==> config.mk <==
export PLATFORM = asap7
export DESIGN_NAME = nrs_ls_averager_flat
export DESIGN_NICKNAME = d
export VERILOG_FILES = /design/src/rtl/nrs_ls_averager_pkg.sv /design/src/rtl/nrs_ls_averager_if.sv /design/src/rtl/nrs_ls_averager_round.sv /design/src/rtl/nrs_ls_averager.sv /design/src/flat_wrapper.sv
export SDC_FILE = /design/constraint.sdc
export NUM_CORES = 1
export LEC_CHECK = 0
export BUFFER_PORTS_ARGS = -buffer_cell BUFx2_ASAP7_75t_R
export CORE_UTILIZATION = 40
export CORNER = WC
export CTS_CLUSTER_DIAMETER = 20
export DETAILED_ROUTE_END_ITERATION = 8
export HOLD_SLACK_MARGIN = 5.0
export PLACE_DENSITY = 0.63
export SYNTH_ARGS = -nofsm -noshare
export SYNTH_HDL_FRONTEND = slang
export SYNTH_HIERARCHICAL = 1
export SYNTH_MINIMUM_KEEP_SIZE = 0
export SYNTH_SLANG_ARGS = --single-unit
==> constraint.sdc <==
# times in ps, capacitances in fF
create_clock -name clk -period 619 [get_ports clk]
set_input_delay 61.9 -clock clk [delete_from_list [all_inputs] [get_ports clk]]
set_output_delay 61.9 -clock clk [all_outputs]
set_load 5 [all_outputs]
==> src/rtl/nrs_ls_averager_pkg.sv <==
// Shared channel-estimation constants: estimate width, averager FSM encoding
// and the round-half-up offset used before the divide-by-shift.
package nrs_ls_averager_pkg;

  localparam int DEF_WIDTH_R_I = 16;
  localparam int DEF_NUM_EST   = 4;
  localparam int DEF_ADDR_W    = 2;
  localparam int EST_W         = DEF_WIDTH_R_I + 1;

  typedef enum logic [1:0] {
    ST_IDLE = 2'd0,
    ST_READ = 2'd1,
    ST_DONE = 2'd2
  } state_t;

  function automatic int round_ofs(input int shift);
    return 1 << (shift - 1);
  endfunction

  localparam int ROUND_OFS = round_ofs(DEF_ADDR_W);

endpackage

==> src/rtl/nrs_ls_averager_if.sv <==
// Averager port bundle: start request, upstream register-file read port and
// the averaged estimate handed to the interpolation stage.
interface nrs_ls_averager_if
  import nrs_ls_averager_pkg::*;
#(
  parameter int EW = EST_W,
  parameter int AW = DEF_ADDR_W
) ();

  logic                 start;
  logic signed [EW-1:0] h_r_in;
  logic signed [EW-1:0] h_i_in;
  logic        [AW-1:0] rd_addr;
  logic                 busy;
  logic signed [EW-1:0] h_avg_r;
  logic signed [EW-1:0] h_avg_i;
  logic                 avg_valid;

  modport master (
    output start, h_r_in, h_i_in,
    input  rd_addr, busy, h_avg_r, h_avg_i, avg_valid
  );

  modport slave (
    input  start, h_r_in, h_i_in,
    output rd_addr, busy, h_avg_r, h_avg_i, avg_valid
  );

endinterface

==> src/rtl/nrs_ls_averager_round.sv <==
// Signed add-offset then arithmetic right shift: divide by 2^SHIFT with
// rounding half toward +inf.
module est_round_shift
  import nrs_ls_averager_pkg::*;
#(
  parameter int IN_W  = 19,
  parameter int SHIFT = 2
) (
  input  logic signed [IN_W-1:0]       i_acc,
  output logic signed [IN_W-SHIFT-1:0] o_avg
);

  localparam logic signed [IN_W-1:0] OFS = IN_W'(round_ofs(SHIFT));

  // Headroom: NUM_EST full-scale estimates plus the offset stay below 2^(IN_W-1).
  logic signed [IN_W-1:0] w_sum;

  assign w_sum = i_acc + OFS;
  assign o_avg = w_sum[IN_W-1:SHIFT];

endmodule

==> src/rtl/nrs_ls_averager.sv <==
// Reads NUM_EST stored LS channel estimates from the multiplier's register
// file, sums them and presents the rounded mean as one registered result.
module nrs_ls_averager
  import nrs_ls_averager_pkg::*;
#(
  parameter int WIDTH_R_I = DEF_WIDTH_R_I,
  parameter int NUM_EST   = DEF_NUM_EST,
  parameter int ADDR_W    = DEF_ADDR_W
) (
  input  logic            clk,
  input  logic            rst,
  nrs_ls_averager_if.slave bus
);

  localparam int AVG_W = WIDTH_R_I + 1;
  localparam int ACC_W = AVG_W + ADDR_W;
  localparam logic [ADDR_W-1:0] LAST_ADDR = ADDR_W'(NUM_EST - 1);

  state_t                   r_state;
  state_t                   w_next;
  logic        [ADDR_W-1:0] r_rd_addr;
  logic signed [ACC_W-1:0]  r_acc_r;
  logic signed [ACC_W-1:0]  r_acc_i;
  logic signed [AVG_W-1:0]  r_avg_r;
  logic signed [AVG_W-1:0]  r_avg_i;
  logic                     r_avg_valid;
  logic signed [AVG_W-1:0]  w_rnd_r;
  logic signed [AVG_W-1:0]  w_rnd_i;
  logic                     w_busy;
  logic                     w_acc_clr;
  logic                     w_acc_en;
  logic                     w_done;
  logic                     w_last;

  assign w_last = (r_rd_addr == LAST_ADDR);

  always_ff @(posedge clk or posedge rst) begin
    if (rst) r_state <= ST_IDLE;
    else     r_state <= w_next;
  end

  always_comb begin
    w_next = r_state;
    case (r_state)
      ST_IDLE: if (bus.start) w_next = ST_READ;
      ST_READ: if (w_last)    w_next = ST_DONE;
      ST_DONE:                w_next = ST_IDLE;
      default:                w_next = ST_IDLE;
    endcase
  end

  // start outside IDLE is dropped, never queued.
  always_comb begin
    w_busy    = (r_state != ST_IDLE);
    w_acc_clr = (r_state == ST_IDLE) && bus.start;
    w_acc_en  = (r_state == ST_READ);
    w_done    = (r_state == ST_DONE);
  end

  always_ff @(posedge clk or posedge rst) begin
    if (rst) begin
      r_rd_addr   <= '0;
      r_acc_r     <= '0;
      r_acc_i     <= '0;
      r_avg_r     <= '0;
      r_avg_i     <= '0;
      r_avg_valid <= 1'b0;
    end else begin
      r_avg_valid <= w_done;
      if (w_acc_clr) begin
        r_acc_r   <= '0;
        r_acc_i   <= '0;
        r_rd_addr <= '0;
      end else if (w_acc_en) begin
        r_acc_r   <= r_acc_r + {{ADDR_W{bus.h_r_in[AVG_W-1]}}, bus.h_r_in};
        r_acc_i   <= r_acc_i + {{ADDR_W{bus.h_i_in[AVG_W-1]}}, bus.h_i_in};
        r_rd_addr <= w_last ? '0 : r_rd_addr + 1'b1;
      end
      if (w_done) begin
        r_avg_r   <= w_rnd_r;
        r_avg_i   <= w_rnd_i;
        r_rd_addr <= '0;
      end
    end
  end

  est_round_shift #(.IN_W(ACC_W), .SHIFT(ADDR_W)) u_round_r (
    .i_acc (r_acc_r),
    .o_avg (w_rnd_r)
  );

  est_round_shift #(.IN_W(ACC_W), .SHIFT(ADDR_W)) u_round_i (
    .i_acc (r_acc_i),
    .o_avg (w_rnd_i)
  );

  assign bus.rd_addr   = r_rd_addr;
  assign bus.busy      = w_busy;
  assign bus.h_avg_r   = r_avg_r;
  assign bus.h_avg_i   = r_avg_i;
  assign bus.avg_valid = r_avg_valid;

endmodule

==> src/flat_wrapper.sv <==
// flat-port wrapper written by rule: the top's interface ports become plain ports
module nrs_ls_averager_flat import nrs_ls_averager_pkg::*;
#(
  parameter int WIDTH_R_I = DEF_WIDTH_R_I,
  parameter int NUM_EST   = DEF_NUM_EST,
  parameter int ADDR_W    = DEF_ADDR_W
)
  (clk, rst, bus_start, bus_h_r_in, bus_h_i_in, bus_rd_addr, bus_busy, bus_h_avg_r, bus_h_avg_i, bus_avg_valid);
  nrs_ls_averager_if #(.EW(17), .AW(2)) bus_i ();
  input  logic clk;
  input  logic rst;
  input wire logic [$bits(bus_i.start)-1:0] bus_start;
  input wire logic [$bits(bus_i.h_r_in)-1:0] bus_h_r_in;
  input wire logic [$bits(bus_i.h_i_in)-1:0] bus_h_i_in;
  output wire logic [$bits(bus_i.rd_addr)-1:0] bus_rd_addr;
  output wire logic [$bits(bus_i.busy)-1:0] bus_busy;
  output wire logic [$bits(bus_i.h_avg_r)-1:0] bus_h_avg_r;
  output wire logic [$bits(bus_i.h_avg_i)-1:0] bus_h_avg_i;
  output wire logic [$bits(bus_i.avg_valid)-1:0] bus_avg_valid;
  assign bus_i.start = bus_start;
  assign bus_i.h_r_in = bus_h_r_in;
  assign bus_i.h_i_in = bus_h_i_in;
  assign bus_rd_addr = bus_i.rd_addr;
  assign bus_busy = bus_i.busy;
  assign bus_h_avg_r = bus_i.h_avg_r;
  assign bus_h_avg_i = bus_i.h_avg_i;
  assign bus_avg_valid = bus_i.avg_valid;
  nrs_ls_averager #(.WIDTH_R_I(WIDTH_R_I), .NUM_EST(NUM_EST), .ADDR_W(ADDR_W)) u_core (.clk(clk), .rst(rst), .bus(bus_i));
endmodule
==> results by group, run 1 <==
Finish
  – Share of cells above drive strength 1: 0.373
  – Layout area overhead: 12.0%
  – Nets: 958
  – Inserted Diodes: 0

Timing
  – Setup TNS: 0 ps
  – Min cycle time layout: 597 ps
  – F_max: 1.68 GHz
  – Clock Skews: 8.32 ps
  – Endpoints failing setup: 0
  – Fin. max-slew vios: 0
  – Period utilization: 0.964
  – Worst Tran Pin Value: 246 ps
  – Final Hold Viols: 0
  – RSZ-0062 raised after global routing: no
  – Relative slew slack: 0.232

Pwr
  – Max VDD drop: 0.00295 V
  – Pwr/cell area: 9470 nW/um2
  – Overall Power: 1060 uW
  – P_leak: 1.04 uW

Global route
  – GR Util All Layers: 0.0822
  – Largest net degree at the start of global routing: 53
  – Total gr overflow: 0
  – Vias in the first global route: 6808
  – First-pass GRT wire length: 3450 um

Placement
  – Buffers on Ports: 74
  – Detailed placement HPWL: 1620 um
  – Global placement routability congestion: 0.553

Setup path
  – Crit path required time: 708 ps
  – Crit. End Element: register
  – Setup crit start: u_core/r_acc_i[0]
  – Worst r2r src: u_core/r_acc_i[0]
  – Kind of critical path: reg -> reg
  – Critical-path maximum fanout: 7
  – Critical path data arrival time: 686 ps
  – Critical path startpoint category: register
  – CP max-delay cell: DFFASRHQNx1
  – CP peak stage delay: 102 ps
  – Critical-path cell list: INVx1 > AND2x2 > FAx1 > INVx1 > MAJx2 > MAJx2 > AO21x2 > AO21x2 > AND5x1 > OR5x1 > OR2x2

Synthesis
  – Synth Flop Type: DFFASRHQNx1
  – Sequential area share after synthesis: 0.291
  – Synthesis Warnings: 35
  – Yosys reg bits: 77
  – Post-Syn Area: 100 um2
  – Yosys cell types: 46
  – Post-Synthesis Cells: 781
  – Ys async rst share: 1.00
  – Synthesized area per cell: 0.128 um2

Floorplan
  – Die area: 318 um2
  – Site row count: 58
  – Starting density of the core: 0.406
  – Io pins: 75
  – Core area: 247 um2
  – Chip width: 17.8 um
  – Die Y: 17.8 um

Clocking
  – Worst-skew pair later-pin latency: 97 ps
  – H-tree Lvls: 3
  – Total CTS buffers: 9
  – Clock sinks: 77
  – CTS tree: built
  – Clock-pin transition on the worst setup and hold timing paths: 43 ps
  – CTS max path bufs: 2
  – CTS Hold Bufs: 0
  – Root Driver: BUFx4

Route
  – Total number of vias: 7592
  – TritonRoute pass-1 iters: 4
  – Post-DR wirelength/cell: 2.09 um
  – Drt drc: 0
  – Vias per std cell: 7.30
  – DRT iter0 DRCs: 173
  – Routed WL: 2170 um
  – Number of nets still failing antenna checks after routing: 0

Worst hold path
  – Hold WC Path Type: in -> reg
  – Min-delay src: bus_h_i_in[0]

Flow run
  – Max_cap viols: 0

Status
  – Status: finished, final reports clean
==> cell type report <==
class                   count  area (um2)
clock buffers              12        1.37
clock inverters             4       0.365
fillers                  1362         135
inverters                 106        4.91
multi-input cells         561        63.3
flip-flops and latches     77        29.2
well taps                 116        3.38
tie cells                  77        3.37
repair buffers             87        6.36
==> flip-flops by register name, indices dropped and copies added, names as in the netlist <==
| name | flops |
|---|---|
| u_core/bus.rd_addr | 2 |
| u_core/bus.h_avg_i | 17 |
| u_core/r_acc_r | 19 |
| u_core/r_acc_i | 19 |
| u_core/r_state | 2 |
| u_core/bus.h_avg_r | 17 |
| u_core/bus.avg_valid | 1 |
==> layout by cell type (no fill, tap or decap), types with 4 or more instances in the layout <==
cell          n
AND2x2       54
AND3x1       43
AND4x1       19
AND4x2        8
AND5x1        8
AO21x1       44
AO221x1       9
AO22x1       21
AO32x1       16
AOI21x1      15
AOI22x1       4
BUFx2        87
BUFx4         9
DFFASRHQNx1  77
INVx1        91
INVx2        12
INVx3         4
MAJx2         6
NAND2x1      36
NOR2x1        5
OA211x2      17
OA21x2       43
OAI21x1      25
OR2x2        20
OR3x1        50
OR4x1         6
TIEHIx1      77
XNOR2x1       4
XNOR2x2      45
XOR2x1       14
XOR2x2       21
==> final timing paths <==
check / to / slack, ps / cells past startpoint
max in group asynchronous: u_core/r_acc_i[13] / 427 / 3
worst min register to register: u_core/r_acc_r[3] / 92 / 1
worst max-delay path: u_core/r_acc_i[18] / 22 / 11
worst max register to register: u_core/r_acc_i[18] / 22 / 11
min in group asynchronous: u_core/bus.h_avg_i[12] / 24 / 2
worst min-delay path: u_core/r_acc_i[0] / 11 / 3
==> stage by stage <==
step           cell area, um2  setup slack, ps  instances  utilization  hold WS [ps]
2_1_floorplan             104             37.9        857            -          86.3
3_3_place_gp              110             29.0       1024        0.447          92.4
3_5_place_dp              110             18.5       1024        0.447          93.1
4_1_cts                   112             7.92       1040        0.454          9.36
5_1_grt                   112             3.81       1040        0.455          6.03
6_report                  112             22.1       1040        0.455          11.2
==> synth_stat cells, types with 2 or more instances <==
master       count  share of area
XOR2x2          21          0.034
OA211x2         17          0.020
AO32x1          16          0.019
NOR3x1           3         0.0048
OA22x2           2         0.0029
AND4x2           8         0.0093
DFFASRHQNx1     77           0.29
AND3x2           2         0.0020
AND3x1          43          0.038
AO211x2          2         0.0047
OR3x1           50          0.044
AND5x2           2         0.0058
XNOR2x2         45          0.072
AOI21x1         15          0.017
AND2x2          54          0.047
NOR2x1           5         0.0044
AO22x1          21          0.027
MAJx2            6         0.0079
AO21x1          45          0.039
OA21x2          43          0.044
OAI22x1          2         0.0029
OR4x1            6         0.0061
FAx1             2         0.0041
AND4x1          19          0.019
INVx2           10         0.0058
AND5x1           8         0.0093
AOI211x1         3         0.0052
OAI21x1         25          0.029
AO221x1          9          0.013
INVx1           94          0.041
AOI22x1          4         0.0058
NAND3x1          3         0.0048
BUFx2           33          0.024
OA222x2          2         0.0035
BUFx6f           3         0.0044
NAND2x1         36          0.031
XOR2x1          14          0.024
XNOR2x1          4         0.0070
OR2x2           20          0.017
==> critical path: cells and delay by family, from the launching register on <==
| kind | cells | cell delay (ps) |
|---|---|---|
| fa+ha+maj | 3 | 136 |
| buf+inv | 2 | 49 |
| flops | 1 | 102 |
| compound gates | 2 | 108 |
| simple gates | 4 | 192 |
==> where the power goes <==
group	switching (uW)	total [uW]	internal [uW]
logic	382	728	344
clock network	45.9	80.1	34.2
registers	50.0	256	205
==> what timing repair did <==
item | 4_1_cts | 5_1_grt
setup endpoints to repair | 0 | 1
setup buffers | 0 | 0
gates resized for setup | 0 | 1
==> cells by family (layout without fill, tap and decap cells) <==
group	Yosys count	in the layout	synth area share
XOR/XNOR	84	84	0.137
flip-flops	77	77	0.291
other	1	77	0.000436
AO/OA/AOI/OAI	209	209	0.238
buffers and inverters	142	209	0.0768
AND/OR/NAND/NOR	260	260	0.244
adder cells (fa/ha/maj)	8	8	0.0119
==> per-layer routing <==
layer | up-vias | wire, um | GRT usage
M1 | 2902 | - | -
M4 | 58 | 160 | 0.0165
M7 | - | 0 | 0
M6 | 0 | 0 | 0
M2 | 4263 | 955 | 0.215
M5 | 0 | 59 | 0.0210
M3 | 369 | 995 | 0.152
Note: power is estimated with default switching activity, not from simulation.
==> run 2: changes to the inputs <==
Settings changed: RECOVER_POWER set to 100.
==> run 2 against run 1 <==
Against the previous run: clock-buffer cell count is the same; critical path type unchanged; clock power barely moved; the flow now finishes with violations (capacitance limit, slew limit); utilization is essentially flat; via count is essentially flat; design area is essentially flat; sequential share of layout area about the same; sequential power about the same; power about the same; clock skew is the same; fmax stayed put.
==> results by group, run 2 (synthesis results as in run 1) <==
Status
  – Status: finished, violations left
  – Failing checks: capacitance limit, slew limit

Route
  – Highest Signal Layer: M5
  – TritonRoute pass-1 iters: 4 (unchanged)
  – Vias per std cell: 7.30 (about the same)
  – DRT iter0 DRCs: 173 (unchanged)
  – Number of nets still failing antenna checks after routing: 0 (unchanged)
  – Total number of vias: 7595 (+0.040%)
  – Routed WL: 2170 um (unchanged)
  – Post-DR wirelength/cell: 2.09 um (unchanged)
  – M4 routed WL: 160 um (unchanged)
  – M2 wire length: 955 um (unchanged)
  – M3 routed WL: 995 um (unchanged)
  – Drt drc: 0 (unchanged)

Timing
  – Setup TNS: 0 ps (unchanged)
  – PnR worst setup slack: 22.1 ps (unchanged)
  – F_max: 1.68 GHz (unchanged)
  – Relative slew slack: -1.24 (-1.47)
  – Clock Skews: 8.32 ps (unchanged)
  – Fin. max-slew vios: 89 (+89)
  – Worst Tran Pin Value: 717 ps (+471 ps)
  – Period utilization: 0.964 (unchanged)
  – Final Hold Viols: 0 (unchanged)
  – Min cycle time layout: 597 ps (unchanged)
  – RSZ-0062 raised after global routing: no
  – Endpoints failing setup: 0 (unchanged)

Clocking
  – CTS max path bufs: 2 (unchanged)
  – H-tree Lvls: 3 (unchanged)
  – CTS Hold Bufs: 0 (unchanged)
  – CTS resizes: 0 (unchanged)
  – Root Driver: BUFx4
  – CTS tree: built
  – Total CTS buffers: 9 (unchanged)
  – Clock-pin transition on the worst setup and hold timing paths: 43 ps (about the same)
  – Clock sinks: 77 (unchanged)
  – Worst-skew pair later-pin latency: 97 ps (about the same)
  – Post-CTS setup buffers: 0 (unchanged)

Global route
  – Vias in the first global route: 6808 (unchanged)
  – Total gr overflow: 0 (unchanged)
  – Largest net degree at the start of global routing: 53 (unchanged)
  – First-pass GRT wire length: 3450 um (unchanged)
  – GR Util All Layers: 0.0822 (unchanged)

Pwr
  – P_leak: 1.04 uW (-0.27%)
  – Max VDD drop: 0.00295 V (about the same)
  – Pwr/cell area: 9480 nW/um2 (about the same)

Setup path
  – Critical path data arrival time: 686 ps (about the same)
  – Kind of critical path: reg -> reg
  – Crit path required time: 708 ps (about the same)
  – Critical path startpoint category: register
  – Critical-path maximum fanout: 7 (unchanged)
  – Crit. End Element: register

Placement
  – Placed insts: 1024 (unchanged)
  – Buffers on Ports: 74 (unchanged)
  – Global placement routability congestion: 0.553 (unchanged)
  – Post-Place Setup Slack: 18.5 ps (unchanged)
  – Detailed placement HPWL: 1620 um (unchanged)

Finish
  – Largest regs: u_core/r_acc_i: 19 flops, u_core/r_acc_r: 19 flops
  – Share of cells above drive strength 1: 0.368 (-0.00541)
  – Inserted Diodes: 0 (unchanged)
  – Commonest non-fill, non-tap cells in the layout: INVx1, BUFx2, DFFASRHQNx1, TIEHIx1, AND2x2
  – Nets: 958 (unchanged)
  – Fin cells: 1040 (unchanged)
  – Most common cell after layout, fill and taps aside: INVx1
  – Final core occ: 0.454 (about the same)
  – Layout area overhead: 11.9% (about the same)

Floorplan
  – Core area: 247 um2 (unchanged)
  – Chip width: 17.8 um (unchanged)
  – Starting density of the core: 0.406 (unchanged)
  – Io pins: 75 (unchanged)
  – Site row count: 58 (unchanged)
  – Die area: 318 um2 (unchanged)
  – Die Y: 17.8 um (unchanged)

Flow run
  – Max_cap viols: 1 (+1)

Worst hold path
  – Hold WC Path Type: in -> reg
-- run 2: power by group --
part	total, uW	switching (uW)	internal, uW
logic	728	382	345
registers	255	49.6	206
clock network	80.1	45.9	34.2
-- run 2: per-stage QoR --
| step | instance area (um2) | hold slack (ps) | total power, uW |
|---|---|---|---|
| detailed placement | 110 | 93.1 | 987 |
| global placement | 110 | 92.4 | 982 |
| finish | 112 | 11.2 | 1060 |
| global route | 112 | 6.03 | 1110 |
| CTS | 112 | 9.36 | 1070 |
| floorplan | 104 | 86.3 | 890 |
-- run 2: worst max-delay path, stage by stage, from the launching register on --
cell and delay (ps):
DFFASRHQNx1 102, INVx1 23, AND2x2 37, FAx1 43
INVx1 26, MAJx2 46, MAJx2 47, AO21x2 50
AO21x2 58, AND5x1 46, OR5x1 72, OR2x2 37
-- run 2: cell type report --
| class | instances | area, um2 |
|---|---|---|
| Sequential cell | 77 | 29.2 |
| Tie cell | 77 | 3.37 |
| Clock buffer | 12 | 1.37 |
| Inverter | 106 | 4.83 |
| Fill cell | 1362 | 135 |
| Clock inverter | 4 | 0.365 |
| Tap cell | 116 | 3.38 |
| Multi-Input combinational cell | 561 | 63.3 |
| Timing Repair Buffer | 87 | 6.36 |
-- run 2: routing by layer --
layer | up-vias | GRT usage
M7 | - | 0
M6 | 0 | 0
M5 | 0 | 0.0210
M4 | 58 | 0.0165
M3 | 369 | 0.152
M2 | 4266 | 0.215
M1 | 2902 | -
-- run 2: worst paths after layout --
path | slack [ps] | to | startpoint | cells after the start
min reg2reg | 92 | u_core/r_acc_r[3] | u_core/r_acc_r[3] | 1
min | 11 | u_core/r_acc_i[0] | bus_h_i_in[0] | 3
max | 22 | u_core/r_acc_i[18] | u_core/r_acc_i[0] | 11
max in group asynchronous | 171 | u_core/r_acc_i[13] | rst | 3
min in group asynchronous | 171 | u_core/bus.h_avg_r[13] | rst | 2
max reg2reg | 22 | u_core/r_acc_i[18] | u_core/r_acc_i[0] | 11
